$ cat src/rtl/alu_arb_pkg.sv
// Shared types and constants for the two-requester ALU arbiter.
package alu_arb_pkg;

  localparam int unsigned N_REQ  = 2;
  localparam int unsigned NB_CNT = 4;

  typedef enum logic [1:0] {
    ST_IDLE = 2'd0,
    ST_EXEC = 2'd1,
    ST_RESP = 2'd2
  } state_e;

  // MIPS-style function codes, shared with benches driving the ALU model.
  localparam logic [5:0] ALU_ADD = 6'b100000;
  localparam logic [5:0] ALU_SUB = 6'b100010;
  localparam logic [5:0] ALU_AND = 6'b100100;
  localparam logic [5:0] ALU_OR  = 6'b100101;
  localparam logic [5:0] ALU_XOR = 6'b100110;
  localparam logic [5:0] ALU_NOR = 6'b100111;

  // Index of the set bit in a 2-way one-hot vector.
  function automatic logic onehot_idx(input logic [N_REQ-1:0] oh);
    return oh[1];
  endfunction

endpackage

$ cat src/rtl/rr_arbiter.sv
// Two-way round-robin picker: one-hot winner from requests and last winner.
module rr_arbiter
  import alu_arb_pkg::*;
(
  input  logic [N_REQ-1:0] req_i,
  input  logic             last_i,
  output logic [N_REQ-1:0] grant_o
);

  // On a tie the requester that did not win last time is chosen.
  always_comb begin
    grant_o = '0;
    case (req_i)
      2'b01:   grant_o = 2'b01;
      2'b10:   grant_o = 2'b10;
      2'b11:   grant_o = last_i ? 2'b01 : 2'b10;
      default: grant_o = '0;
    endcase
  end

endmodule

$ cat src/rtl/alu_arbiter.sv
// Arbitrates two requesters onto a shared ALU with fixed latency.
module alu_arbiter
  import alu_arb_pkg::*;
#(
  parameter int NB_DATA     = 8,
  parameter int NB_ALU_OP   = 6,
  parameter int ALU_LATENCY = 0
) (
  input  logic                     i_clk,
  input  logic                     i_reset,
  input  logic [1:0]               i_req,
  input  logic [2*NB_DATA-1:0]     i_data_A,
  input  logic [2*NB_DATA-1:0]     i_data_B,
  input  logic [2*NB_ALU_OP-1:0]   i_op,
  output logic [1:0]               o_grant,
  output logic [1:0]               o_resp_valid,
  output logic [NB_DATA-1:0]       o_result,
  output logic [NB_DATA-1:0]       o_alu_data_A,
  output logic [NB_DATA-1:0]       o_alu_data_B,
  output logic [NB_ALU_OP-1:0]     o_alu_op,
  input  logic [NB_DATA-1:0]       i_alu_data_in,
  output logic                     o_busy
);

  state_e                 state_q, state_d;
  logic [NB_CNT-1:0]      cnt_q, cnt_d;
  logic                   last_q, last_d;
  logic                   winner_q, winner_d;
  logic [N_REQ-1:0]       grant_q, grant_d;
  logic [N_REQ-1:0]       resp_q, resp_d;
  logic [NB_DATA-1:0]     result_q, result_d;
  logic [NB_DATA-1:0]     alu_a_q, alu_a_d;
  logic [NB_DATA-1:0]     alu_b_q, alu_b_d;
  logic [NB_ALU_OP-1:0]   alu_op_q, alu_op_d;
  logic                   busy_q, busy_d;
  logic [N_REQ-1:0]       pick;
  logic                   pick_idx;

  rr_arbiter u_rr (
    .req_i   (i_req),
    .last_i  (last_q),
    .grant_o (pick)
  );

  assign pick_idx = onehot_idx(pick);

  // State and output registers; pointer resets to 1 so requester 0 wins the first tie.
  always_ff @(posedge i_clk or posedge i_reset) begin
    if (i_reset) begin
      state_q  <= ST_IDLE;
      cnt_q    <= '0;
      last_q   <= 1'b1;
      winner_q <= 1'b0;
      grant_q  <= '0;
      resp_q   <= '0;
      result_q <= '0;
      alu_a_q  <= '0;
      alu_b_q  <= '0;
      alu_op_q <= '0;
      busy_q   <= 1'b0;
    end else begin
      state_q  <= state_d;
      cnt_q    <= cnt_d;
      last_q   <= last_d;
      winner_q <= winner_d;
      grant_q  <= grant_d;
      resp_q   <= resp_d;
      result_q <= result_d;
      alu_a_q  <= alu_a_d;
      alu_b_q  <= alu_b_d;
      alu_op_q <= alu_op_d;
      busy_q   <= busy_d;
    end
  end

  // Next state; grant/resp pulses are computed one state early so they land registered.
  always_comb begin
    state_d  = state_q;
    cnt_d    = cnt_q;
    last_d   = last_q;
    winner_d = winner_q;
    grant_d  = '0;
    resp_d   = '0;
    result_d = result_q;
    alu_a_d  = alu_a_q;
    alu_b_d  = alu_b_q;
    alu_op_d = alu_op_q;
    case (state_q)
      ST_IDLE: begin
        if (|i_req) begin
          state_d  = ST_EXEC;
          grant_d  = pick;
          winner_d = pick_idx;
          last_d   = pick_idx;
          cnt_d    = NB_CNT'(ALU_LATENCY);
          alu_a_d  = pick_idx ? i_data_A[NB_DATA +: NB_DATA] : i_data_A[0 +: NB_DATA];
          alu_b_d  = pick_idx ? i_data_B[NB_DATA +: NB_DATA] : i_data_B[0 +: NB_DATA];
          alu_op_d = pick_idx ? i_op[NB_ALU_OP +: NB_ALU_OP] : i_op[0 +: NB_ALU_OP];
        end
      end
      ST_EXEC: begin
        if (cnt_q == '0) begin
          state_d  = ST_RESP;
          result_d = i_alu_data_in;
          resp_d   = winner_q ? 2'b10 : 2'b01;
        end else begin
          cnt_d = cnt_q - NB_CNT'(1);
        end
      end
      ST_RESP: state_d = ST_IDLE;
      default: state_d = ST_IDLE;
    endcase
    busy_d = (state_d != ST_IDLE);
  end

  assign o_grant      = grant_q;
  assign o_resp_valid = resp_q;
  assign o_result     = result_q;
  assign o_alu_data_A = alu_a_q;
  assign o_alu_data_B = alu_b_q;
  assign o_alu_op     = alu_op_q;
  assign o_busy       = busy_q;

endmodule

$ cat config.mk
export PLATFORM = asap7
export DESIGN_NAME = alu_arbiter
export DESIGN_NICKNAME = d
export VERILOG_FILES = /design/src/rtl/alu_arb_pkg.sv /design/src/rtl/rr_arbiter.sv /design/src/rtl/alu_arbiter.sv
export SDC_FILE = /design/constraint.sdc
export NUM_CORES = 1
export LEC_CHECK = 0
export BUFFER_PORTS_ARGS = -buffer_cell BUFx2_ASAP7_75t_R
export CAP_MARGIN = 10
export CORE_MARGIN = 3
export CORE_UTILIZATION = 45
export CORNER = BC
export DETAILED_ROUTE_END_ITERATION = 10
export GPL_TIMING_DRIVEN = 0
export MAX_ROUTING_LAYER = M5
export PLACE_DENSITY = 0.75
export SYNTH_ARGS = -nofsm -noshare
export SYNTH_HDL_FRONTEND = slang
export SYNTH_SLANG_ARGS = --single-unit
$ cat constraint.sdc
# times in ps, capacitances in fF
create_clock -name i_clk -period 150 [get_ports i_clk]
set_input_delay 22.5 -clock i_clk [delete_from_list [all_inputs] [get_ports i_clk]]
set_output_delay 22.5 -clock i_clk [all_outputs]
set_load 0.5 [all_outputs]
; Yosys cells after proc, flatten, opt, wreduce, memory -nomap -nowiden
; Cells that the tools add are included.
[word_totals]
wordCells = 42
out_inout_bits = 35
regBits = 43
in_bits = 56
[op_classes]
n_reduce_logical = 8
muxes = 16
add_sub_neg = 1
n_eq_ne = 6
[ops]
columns = operator, count
row1 = two-way mux 2 bit, 8
row2 = two-way mux 8 bit, 2
row3 = two-way mux 4 bit, 2
row4 = case mux 4 bit (2 select lines), 1
row5 = two-way mux 6 bit, 1
row6 = case mux 2 bit (3 select lines), 1
row7 = "equality test 2 x 1 -> 1 bit, second input constant", 2
row8 = "equality test 2 bit, second input constant", 2
row9 = logical NOT 4 bit, 1
row10 = "inequality test 2 bit, second input constant", 2
row11 = case mux 2 bit (2 select lines), 1
row12 = AND reduction 2 bit, 2
row13 = nonzero test 2 bit, 2
row14 = "subtractor 4 x 1 -> 4 bit, second input constant", 1
row15 = AND reduction 3 bit, 1
row16 = logical NOT 2 bit, 1
row17 = OR reduction 2 bit, 1

; Depth between registers and ports, before layout
; Gate-level depths: netlist of run 1.
[depth]
depth_word = 4
mapped_depth = 6
mapped_depth_nobuf = 4

; Hierarchy
; From an unflattened synthesis of run 1, not the netlist that was laid out.
[unflattened]
cells_unflattened = 245
area_unflattened_um2 = 33.155
[modules_own_cells]
columns = mod, area_per_inst_um2, cells_per_inst, seq_area_each_um2, n_inst
row1 = alu_arbiter, 32.878, 242, 16.300, 1
row2 = rr_arbiter, 0.277, 3, 0.000, 1

; Worst setup path before layout of run 1
; OpenSTA, ideal clock, no wires.
[synth_path]
kind = register -> register
from = register state_q[1]
to = register alu_b_q[0], in the netlist o_alu_data_B[0]
t_required_ps = 135.1
arrival_time_ps = 139.7
n_path_buf = 2
synth_period_minus_slack_ps = 154.5
path_stages_with_launch = 6
slack_ps = -4.5
setup_ps = 14.9
path_cell_list = DFFASRHQNx1 -> BUFx6f -> NAND2x1 -> AO211x2 -> BUFx3 -> OA222x2
[synth_via]
elab_chain_len = 2
[synth_rtl]
columns = item, line_no
row1 = from (decl), alu_arbiter.sv:25  ; state_e state_q, state_d;
row2 = from (signal assigned), alu_arbiter.sv:62  ; state_q <= state_d;
row3 = logical NOT 2 bit, alu_arbiter.sv:88  ; case (state_q)
row4 = AND reduction 2 bit (no source line), -
row5 = to (signal assigned), alu_arbiter.sv:70  ; alu_b_q <= alu_b_d;
row6 = to (decl), alu_arbiter.sv:33  ; logic [NB_DATA-1:0] alu_b_q, alu_b_d;
; Every way passes these cells.
; A chain may end at the register's enable or synchronous reset.

; Worst setup path after layout of run 1
[layout_path]
from = register state_q[1]
to = register cnt_q[0]
[layout_via]
elab_chain_len = 3
elab_cells_between_ends = 7
cone_classes = 3 x eq/ne / 1 x mux / 3 x reduce/logical
[layout_rtl]
columns = item, line_no
row1 = equality test 2 x 1 -> 1 bit / logical NOT 2 bit (equally long branches), alu_arbiter.sv:88
row2 = inequality test 2 bit (no source line) / nonzero test 2 bit (equally long branches), -
row3 = AND reduction 3 bit (no source line), -
row4 = to (signal assigned), alu_arbiter.sv:63  ; cnt_q <= cnt_d;
row5 = to (decl), alu_arbiter.sv:26  ; logic [NB_CNT-1:0] cnt_q, cnt_d;
; Parallel ways exist; a longest one is shown, timed or not.

==> results of run 1 <==
==> worst max-delay path: stages, from the launching register on <==
cell         delay (ps)
DFFASRHQNx1          47
BUFx6f               17
OA211x2              30
BUFx6f               18
AO21x2               21
OAI21x1               9
==> where the power goes <==
group,switching [mW],internal (mW),total (mW)
clock network,0.148,0.101,0.248
registers,0.0932,0.703,0.797
logic,0.497,0.626,1.12
total,0.738,1.43,2.17
==> metal layers <==
layer | share of wire [%] | track usage, % | wire (um) | vias to the layer above
M7 | 0 | - | 0 | -
M6 | 0 | - | 0 | 0
M5 | 9.8 | 3.45 | 89 | 0
M4 | 12 | 3.21 | 106 | 70
M3 | 48 | 11.0 | 438 | 208
M2 | 30 | 9.26 | 274 | 1348
M1 | - | - | - | 965
==> Yosys cell counts <==
library cell / number / area [um2]
AND2x2: 3 / 0.262
AND3x1: 1 / 0.0875
AND4x1: 12 / 1.22
AND5x1: 1 / 0.117
AO211x2: 1 / 0.233
AO21x1: 1 / 0.0875
AO21x2: 1 / 0.102
AOI211x1: 3 / 0.525
AOI21x1: 8 / 0.933
BUFx2: 4 / 0.292
BUFx3: 5 / 0.437
BUFx4f: 1 / 0.117
BUFx6f: 2 / 0.292
DFFASRHQNx1: 43 / 16.3
INVx1: 56 / 2.45
INVx3: 1 / 0.0729
NAND2x1: 3 / 0.262
NOR2x1: 1 / 0.0875
OA211x2: 1 / 0.117
OA222x2: 22 / 3.85
OAI21x1: 3 / 0.350
OR3x1: 3 / 0.262
OR4x1: 2 / 0.204
TIEHIx1: 1 / 0.0437
==> worst min path at each step <==
stage                       to
2_1_floorplan  o_alu_data_A[0]
3_3_place_gp       o_result[4]
3_5_place_dp       o_result[3]
4_1_cts            o_alu_op[1]
5_1_grt            o_alu_op[5]
6_report           o_alu_op[1]
==> cell type report <==
cell class	count	area (um2)
tie	43	1.88
timing repair buffer	149	11.5
multi-input combinational	66	8.84
inverter	57	2.52
buffer	12	1.59
tap	56	1.63
sequential	43	16.3
fill	301	14.9
clock buffer	6	0.598
clock inverter	2	0.175
==> what timing repair did <==
action | CTS | global route
hold buffers | 46 | 0
cloned | 1 | 0
resized for setup | 10 | 6
hold endpoints to repair | 30 | 0
pin swaps | 12 | 5
setup endpoints to repair | 32 | 34
setup buffers | 7 | 3
==> registers in the layout (all words and copies together) (netlist names) <==
register	flops
winner_q	1
cnt_q	4
last_q	1
o_result	8
o_alu_data_B	8
o_busy	1
state_q	2
o_alu_op	6
o_resp_valid	2
o_grant	2
o_alu_data_A	8
==> cells by family (layout without fill, tap and decap cells) <==
logic type	Yosys count	after routing	share of synthesized area (%)
other	1	43	0.152
AOI/OAI and AO/OA	40	40	21.6
DFF	43	43	56.8
buffers and inverters	69	226	12.7
and+or+nand+nor	26	26	8.74
==> flow_metrics.py, run 1 <==
metrics = {
    "layout": {
        "synthToLayoutAreaGrowth_pct": 57.0,
        "fin_cells": 434,
        "fin_nets": 433,
        "n_antenna_cell": 0,
        "fin_area_um2": 45.1,
        "most-common-layout-cells": "BUFx2, INVx1, DFFASRHQNx1, TIEHIx1, OA222x2",
        "final_core_util_pct": 75.1,
        "layout_commonest_cell": "BUFx2",
        "drive_above_1_share_pct": 52.9,
    },
    "power_and_ir_drop": {
        "p_leak_nw": 21.5,
        "ir_drop_v": 0.0113,
        "power_mw": 2.17,
        "p_per_area_mw_per_mm2": 48100,
    },
    "timing": {
        "fin_tns_setup_ps": -92.6,
        "whs_ps": 6.48,
        "fin_crit_ps": 155,
        "setup_ws_ps": -5.39,
        "fin_crit_sh_pct": 104,
        "fin_skew_ps": 4.37,
        "setup_viol": 31,
        "drv_slew": 0,
        "max_slew_margin_pct": 81.1,
        "hold_viol_final": 0,
        "rsz0062_at_grt": "yes",
        "worst_slew_pin_slew_ps": 60.6,
        "fmax_mhz": 6440,
    },
    "global_routing": {
        "grt_max_degree": 20,
        "gr-usage-all-layers_pct": 7.13,
        "grt_pass1_wl_um": 1330,
        "first_global_vias": 2428,
        "overflow": 0,
    },
    "critical_path": {
        "end_kind": "flop",
        "rr_worst_depth": 5,
        "r2r_end": "cnt_q[0]",
        "r2r-start": "state_q[1]",
        "crit_start": "state_q[1]",
        "critPathCapture": "cnt_q[0]",
        "worstPathRequired_ps": 177,
        "cp_max_fo": 7,
        "timing.reg2reg.setup_slack_ps": -5,
        "arrival_ps": 183,
        "criticalPathCategory": "flop to flop",
        "cp-start-kind": "flop",
    },
    "cts": {
        "cts_made_buffers": 5,
        "htree_levels": 2,
        "clk_latency_ps": 41,
        "cts_buffer_depth": 2,
        "cts_sinks": 43,
        "cts_tree": "built",
        "clk_pin_slew_worst_paths_ps": 31,
        "root_buffer": "BUFx2",
    },
    "outcome": {
        "status": "finished with violations",
        "violations": "setup timing",
    },
    "yosys": {
        "synth.avg_cell_area_um2": 0.160,
        "ys.warnings.count": 1,
        "synth.distinct_cells": 24,
        "synthCells": 179,
        "yosysSeqAreaShare_pct": 56.8,
        "syn_area_um2": 28.7,
        "ys_ff_latch": 43,
    },
    "die": {
        "die-area_um2": 196,
        "coreArea_um2": 60.0,
        "initial_core_util_pct": 47.8,
        "io_pins": 91,
        "die_w_um": 14.0,
        "die_height_um": 14.0,
        "num_rows": 28,
    },
    "job": {
        "drv_cap": 0,
    },
    "placement": {
        "placed_area_um2": 39.4,
        "dpl_worst_slack_ps": -8.47,
        "dpl.hpwl_um": 685,
        "port_buffers": 90,
        "place_inst": 369,
        "routabilityCongestion": 0.581,
    },
    "route": {
        "drt-total-wl_um": 908,
        "dr.first_iter.drc_count": 107,
        "avgRoutedWirePerCell_um": 2.09,
        "final_antenna_net_count": 0,
        "dr.pass1.iters": 4,
        "vias": 2591,
        "routed_via_density": 5.97,
        "drc": 0,
    },
    "min_path": {
        "min_path_type": "input port to flop",
        "hold_path.startpoint": "i_op[1]",
        "min_path_cells": 3,
    },
}
Power figures use the tool's default switching activity.
==> run 2: changes to the inputs <==
SKIP_CTS_REPAIR_TIMING = 1   (was not set)
==> run 2 against run 1 <==
The flow still finishes with violations (setup timing); non-clock buffer count is 3 lower; register-to-register slack lost 6 ps; cell area decreased by 1.0%; total power fell by 1.5%; fmax fell by 3.9%; setup slack got worse by 6.2 ps; hold slack lost 0.19 ps; sequential share of layout area increased by 0.37 points; utilization shrank 0.75 points; combinational power is essentially flat; largest power group unchanged; critical path type unchanged; count of clock-buffer cells in the layout unchanged.
==> flow_metrics.py, run 2 (synthesis gave the netlist of run 1 again) <==
metrics = {
    "min_path": {
        "hold_path.startpoint": "i_op[1]",
        "worstHoldEndpoint": "o_alu_op[1]",
        "min_path_cells": 3,
        "min_path_type": "input port to flop",
    },
    "cts": {
        "clk_pin_slew_worst_paths_ps": 31,
        "htree_levels": 2,
        "cts_buffer_depth": 2,
        "root_buffer": "BUFx2",
        "clk_latency_ps": 41,
        "cts_tree": "built",
        "cts_made_buffers": 5,
        "cts_sinks": 43,
    },
    "critical_path": {
        "end_kind": "flop",
        "crit_chain": "BUFx6f > NAND2x2 > AO211x2 > BUFx6f > OA222x2",
        "cp_num_buf_inv": 2,
        "timing.reg2reg.setup_slack_ps": -12,
        "cp_common_cell": "BUFx6f",
        "worstPathRequired_ps": 177,
        "cp_top_family": "compound AO/OA/AOI/OAI gates",
        "rr_worst_depth": 5,
        "r2r-start": "state_q[1]",
        "cp_max_fo": 10,
        "arrival_ps": 189,
        "criticalPathCategory": "flop to flop",
        "worst_path_largest_cell_delay_ps": 50,
        "cp-start-kind": "flop",
        "slowest_stage": "DFFASRHQNx1",
        "r2r_end": "o_alu_data_B[2]",
    },
    "die": {
        "die_w_um": 14.0,
        "initial_core_util_pct": 47.8,
        "die-area_um2": 196,
        "io_pins": 91,
        "coreArea_um2": 60.0,
        "die_height_um": 14.0,
        "num_rows": 28,
    },
    "route": {
        "routed_via_density": 6.00,
        "final_antenna_net_count": 0,
        "drt-total-wl_um": 905,
        "avgRoutedWirePerCell_um": 2.10,
        "dr.pass1.iters": 4,
        "dr.first_iter.drc_count": 118,
        "vias": 2587,
        "drc": 0,
    },
    "layout": {
        "fin_cells": 431,
        "n_fill_cell": 323,
        "drive_above_1_share_pct": 52.5,
        "layout_commonest_cell": "BUFx2",
        "synthToLayoutAreaGrowth_pct": 55.5,
        "n_antenna_cell": 0,
        "final_core_util_pct": 74.4,
        "fin_nets": 430,
        "most-common-layout-cells": "BUFx2, INVx1, DFFASRHQNx1, TIEHIx1, OA222x2",
        "fin_area_um2": 44.6,
    },
    "job": {
        "drv_cap": 0,
    },
    "placement": {
        "dpl.hpwl_um": 685,
        "placed_area_um2": 39.4,
        "port_buffers": 90,
        "place_inst": 369,
        "routabilityCongestion": 0.581,
    },
    "global_routing": {
        "gr-usage-all-layers_pct": 6.41,
        "grt_max_degree": 20,
        "overflow": 0,
        "grt_pass1_wl_um": 1180,
        "first_global_vias": 2125,
    },
    "power_and_ir_drop": {
        "combPwrFrac_pct": 50.9,
        "p_per_area_mw_per_mm2": 47800,
        "ir_drop_v": 0.0105,
        "p_leak_nw": 20.9,
        "seqPwrFrac_pct": 37.3,
        "internal_power_mw": 1.40,
        "swShare_pct": 34.2,
        "clkPwrFrac_pct": 11.7,
        "p_switching_mw": 0.731,
        "power_mw": 2.14,
    },
    "timing": {
        "setup_ws_ps": -11.6,
        "max_slew_margin_pct": 81.3,
        "fin_crit_ps": 162,
        "setup_viol": 34,
        "fin_crit_sh_pct": 108,
        "worst_slew_pin_slew_ps": 60.0,
        "hold_viol_final": 0,
        "fmax_mhz": 6190,
        "rsz0062_at_grt": "yes",
        "drv_slew": 0,
        "fin_skew_ps": 3.84,
    },
    "outcome": {
        "violations": "setup timing",
        "status": "finished with violations",
    },
}
==> run 2: cell types whose count changed in the layout (fill, tap and decap cells not counted), sizes merged <==
| cell | delta |
|---|---|
| BUF | -3 |
==> run 2: tightest hold or removal path, delay by kind of cell <==
kind	cells	cell delay, ps
compound gates	1	18
buf+inv	2	22
==> run 2: metal layers <==
layer	track usage (%)	share of wire [%]	routed length, um	vias to the layer above
M5	4.46	11	98	0
M7	-	0	0	-
M2	8.78	31	277	1351
M4	3.21	11	101	69
M1	-	-	-	959
M3	8.25	47	427	208
M6	-	0	0	0
==> run 2: how the worst max path moves through the flow <==
stage / slack, ps / depth (start not counted) / endpoint / from
4_1_cts: -14 / 4 / o_alu_data_B[0] / state_q[0]
5_1_grt: -16 / 5 / o_alu_data_A[1] / state_q[1]
2_1_floorplan: 0.1 / 5 / o_alu_data_A[0] / state_q[1]
3_5_place_dp: -8 / 4 / o_alu_op[1] / state_q[0]
6_report: -12 / 5 / o_alu_data_B[2] / state_q[1]
3_3_place_gp: -26 / 2 / last_q / i_reset
==> run 2: layout make-up <==
type / instances / area (um2) / area share (%)
well taps: 56 / 1.63 / 3.66
flip-flops and latches: 43 / 16.3 / 36.5
clock inverters: 2 / 0.175 / 0.392
clock buffers: 6 / 0.598 / 1.34
inverters: 57 / 2.52 / 5.65
plain buffers: 12 / 1.56 / 3.50
repair buffers: 146 / 11.1 / 24.9
multi-input cells: 66 / 8.84 / 19.8
tie cells: 43 / 1.88 / 4.21
==> run 2: power groups by stage <==
| stage | Sequential (mW) | Combinational (mW) | Clock (mW) |
|---|---|---|---|
| final | 0.797 | 1.09 | 0.251 |
| after global routing | 0.807 | 1.14 | 0.265 |
| after CTS | 0.798 | 0.976 | 0.252 |
| after detailed placement | 0.812 | 0.973 | 0 |
| after global placement | 0.810 | 0.962 | 0 |
| after floorplan | 0.802 | 0.660 | 0 |
==> run 2: stage by stage <==
step | setup TNS [ps] | worst slack (ps) | hold slack (ps)
after floorplan | 0 | 0.0959 | 30.2
after global placement | -163 | -26.2 | 39.1
after detailed placement | -161 | -8.47 | 35.2
after CTS | -321 | -13.6 | -12.0
after global routing | -434 | -16.0 | 3.84
final | -264 | -11.6 | 6.29
==> run 3: changes to the inputs <==
SETUP_SLACK_MARGIN = 40.0   (was not set)
==> run 3 against run 2 <==
The run still ends with setup timing unresolved; via count rose by 0.97%; global-route usage barely moved; routed wire length rose by 0.55%; count of clock-buffer cells in the layout rose by 1; clock power rose by 5%; largest cell class unchanged; largest power group unchanged.
==> flow_metrics.py, run 3 (synthesis gave the netlist of run 1 again) <==
metrics = {
    "power_and_ir_drop": {
        "p_leak_nw": 23.3,
        "ir_drop_v": 0.0129,
        "swShare_pct": 32.1,
        "combPwrFrac_pct": 55.3,
        "internal_power_mw": 1.60,
        "clkPwrFrac_pct": 11.2,
        "seqPwrFrac_pct": 33.5,
        "p_switching_mw": 0.756,
        "power_mw": 2.35,
        "p_per_area_mw_per_mm2": 50600,
    },
    "timing": {
        "max_slew_margin_pct": 55.8,
        "drv_slew": 0,
        "fin_tns_setup_ps": -252,
        "setup_ws_ps": -12.6,
        "fin_crit_ps": 163,
        "fin_crit_sh_pct": 108,
        "worst_slew_pin_slew_ps": 141,
        "setup_viol": 31,
        "fmax_mhz": 6150,
        "fin_skew_ps": 4.09,
        "rsz0062_at_grt": "yes",
        "hold_viol_final": 0,
    },
    "cts": {
        "clk_pin_slew_worst_paths_ps": 29,
        "cts_sinks": 43,
        "cts_tree": "built",
        "cts_made_buffers": 5,
        "root_buffer": "BUFx2",
        "htree_levels": 2,
        "cts_buffer_depth": 2,
        "clk_latency_ps": 40,
    },
    "route": {
        "routed_via_density": 5.84,
        "final_antenna_net_count": 0,
        "drt-total-wl_um": 910,
        "avgRoutedWirePerCell_um": 2.04,
        "drc": 0,
        "vias": 2612,
        "dr.pass1.iters": 3,
        "dr.first_iter.drc_count": 109,
    },
    "critical_path": {
        "cp-start-kind": "flop",
        "criticalPathCategory": "flop to flop",
        "end_kind": "flop",
        "worstPathRequired_ps": 177,
        "crit_start": "state_q[1]",
        "timing.reg2reg.setup_slack_ps": -13,
        "r2r-start": "state_q[1]",
        "rr_worst_depth": 5,
        "arrival_ps": 190,
        "cp_max_fo": 10,
        "r2r_end": "o_alu_data_A[4]",
    },
    "layout": {
        "fin_nets": 446,
        "drive_above_1_share_pct": 55.2,
        "n_fill_cell": 274,
        "multi_input_area_um2": 8.84,
        "layout_commonest_cell": "BUFx2",
        "register_area_um2": 16.3,
        "most-common-layout-cells": "BUFx2, BUFx3, INVx1",
        "n_antenna_cell": 0,
        "synthToLayoutAreaGrowth_pct": 62.1,
    },
    "global_routing": {
        "grt_max_degree": 44,
        "gr-usage-all-layers_pct": 6.37,
        "first_global_vias": 2106,
        "overflow": 0,
        "grt_pass1_wl_um": 1180,
    },
    "die": {
        "coreArea_um2": 60.0,
        "io_pins": 91,
        "die_height_um": 14.0,
        "die_w_um": 14.0,
        "die-area_um2": 196,
        "initial_core_util_pct": 47.8,
        "num_rows": 28,
    },
    "job": {
        "drv_cap": 0,
    },
    "placement": {
        "dpl.hpwl_um": 662,
        "port_buffers": 90,
        "routabilityCongestion": 0.579,
    },
    "min_path": {
        "min_path_type": "input port to asynchronous set/reset pin",
    },
    "outcome": {
        "violations": "setup timing",
        "status": "finished with violations",
    },
}
## run 3: power groups by stage
stage                     clock network [mW]  logic (mW)  registers (mW)
after floorplan                            0       0.674           0.802
after global placement                     0       0.976           0.809
after detailed placement                   0       0.982           0.812
after CTS                              0.267       0.984           0.797
after global routing                   0.277        1.37           0.799
final                                  0.263        1.30           0.789
## run 3: cell type report
type	count	area share, %
clock buffer	7	1.66
sequential	43	35.0
buffer	12	3.35
clock inverter	1	0.157
tie	43	4.04
multi-input combinational	66	19.0
inverter	57	5.52
tap	56	3.51
timing repair buffer	162	27.7
## run 3: through the flow
stage | worst slack [ps] | hold slack, ps | utilization (%) | instances | cell area [um2]
after detailed placement | -8.32 | 39.7 | 65.1 | 367 | 39.0
final | -12.6 | 6.32 | 77.5 | 447 | 46.5
after CTS | -14.0 | -5.37 | 66.5 | 375 | 39.9
after global routing | -16.6 | 5.43 | 77.5 | 447 | 46.5
after floorplan | 0.752 | 30.2 | - | 221 | 30.9
after global placement | -7.34 | 39.0 | 65.1 | 367 | 39.0
## run 3: layer usage
layer | global-route usage [%] | routed length (um) | up-vias
M1 | - | - | 991
M2 | 8.24 | 252 | 1364
M3 | 8.25 | 420 | 181
M4 | 2.97 | 102 | 76
M5 | 5.13 | 135 | 0
M6 | - | 0 | 0
M7 | - | 0 | -
## run 3: worst max-delay path by stage
| stage | end | slack, ps | cells past startpoint |
|---|---|---|---|
| floorplan | o_alu_data_B[1] | 0.8 | 5 |
| global placement | o_alu_data_B[1] | -7 | 5 |
| detailed placement | o_alu_data_B[1] | -8 | 5 |
| CTS | o_alu_data_B[1] | -14 | 5 |
| global route | o_alu_op[2] | -17 | 5 |
| finish | o_alu_data_A[4] | -13 | 5 |
## run 3: worst max-delay path, cell delays in order (launching register included)
cell and delay (ps):
DFFASRHQNx1 47, BUFx6f 18, NAND2x2 10, AO211x2 26, BUFx6f 18, OA222x2 25
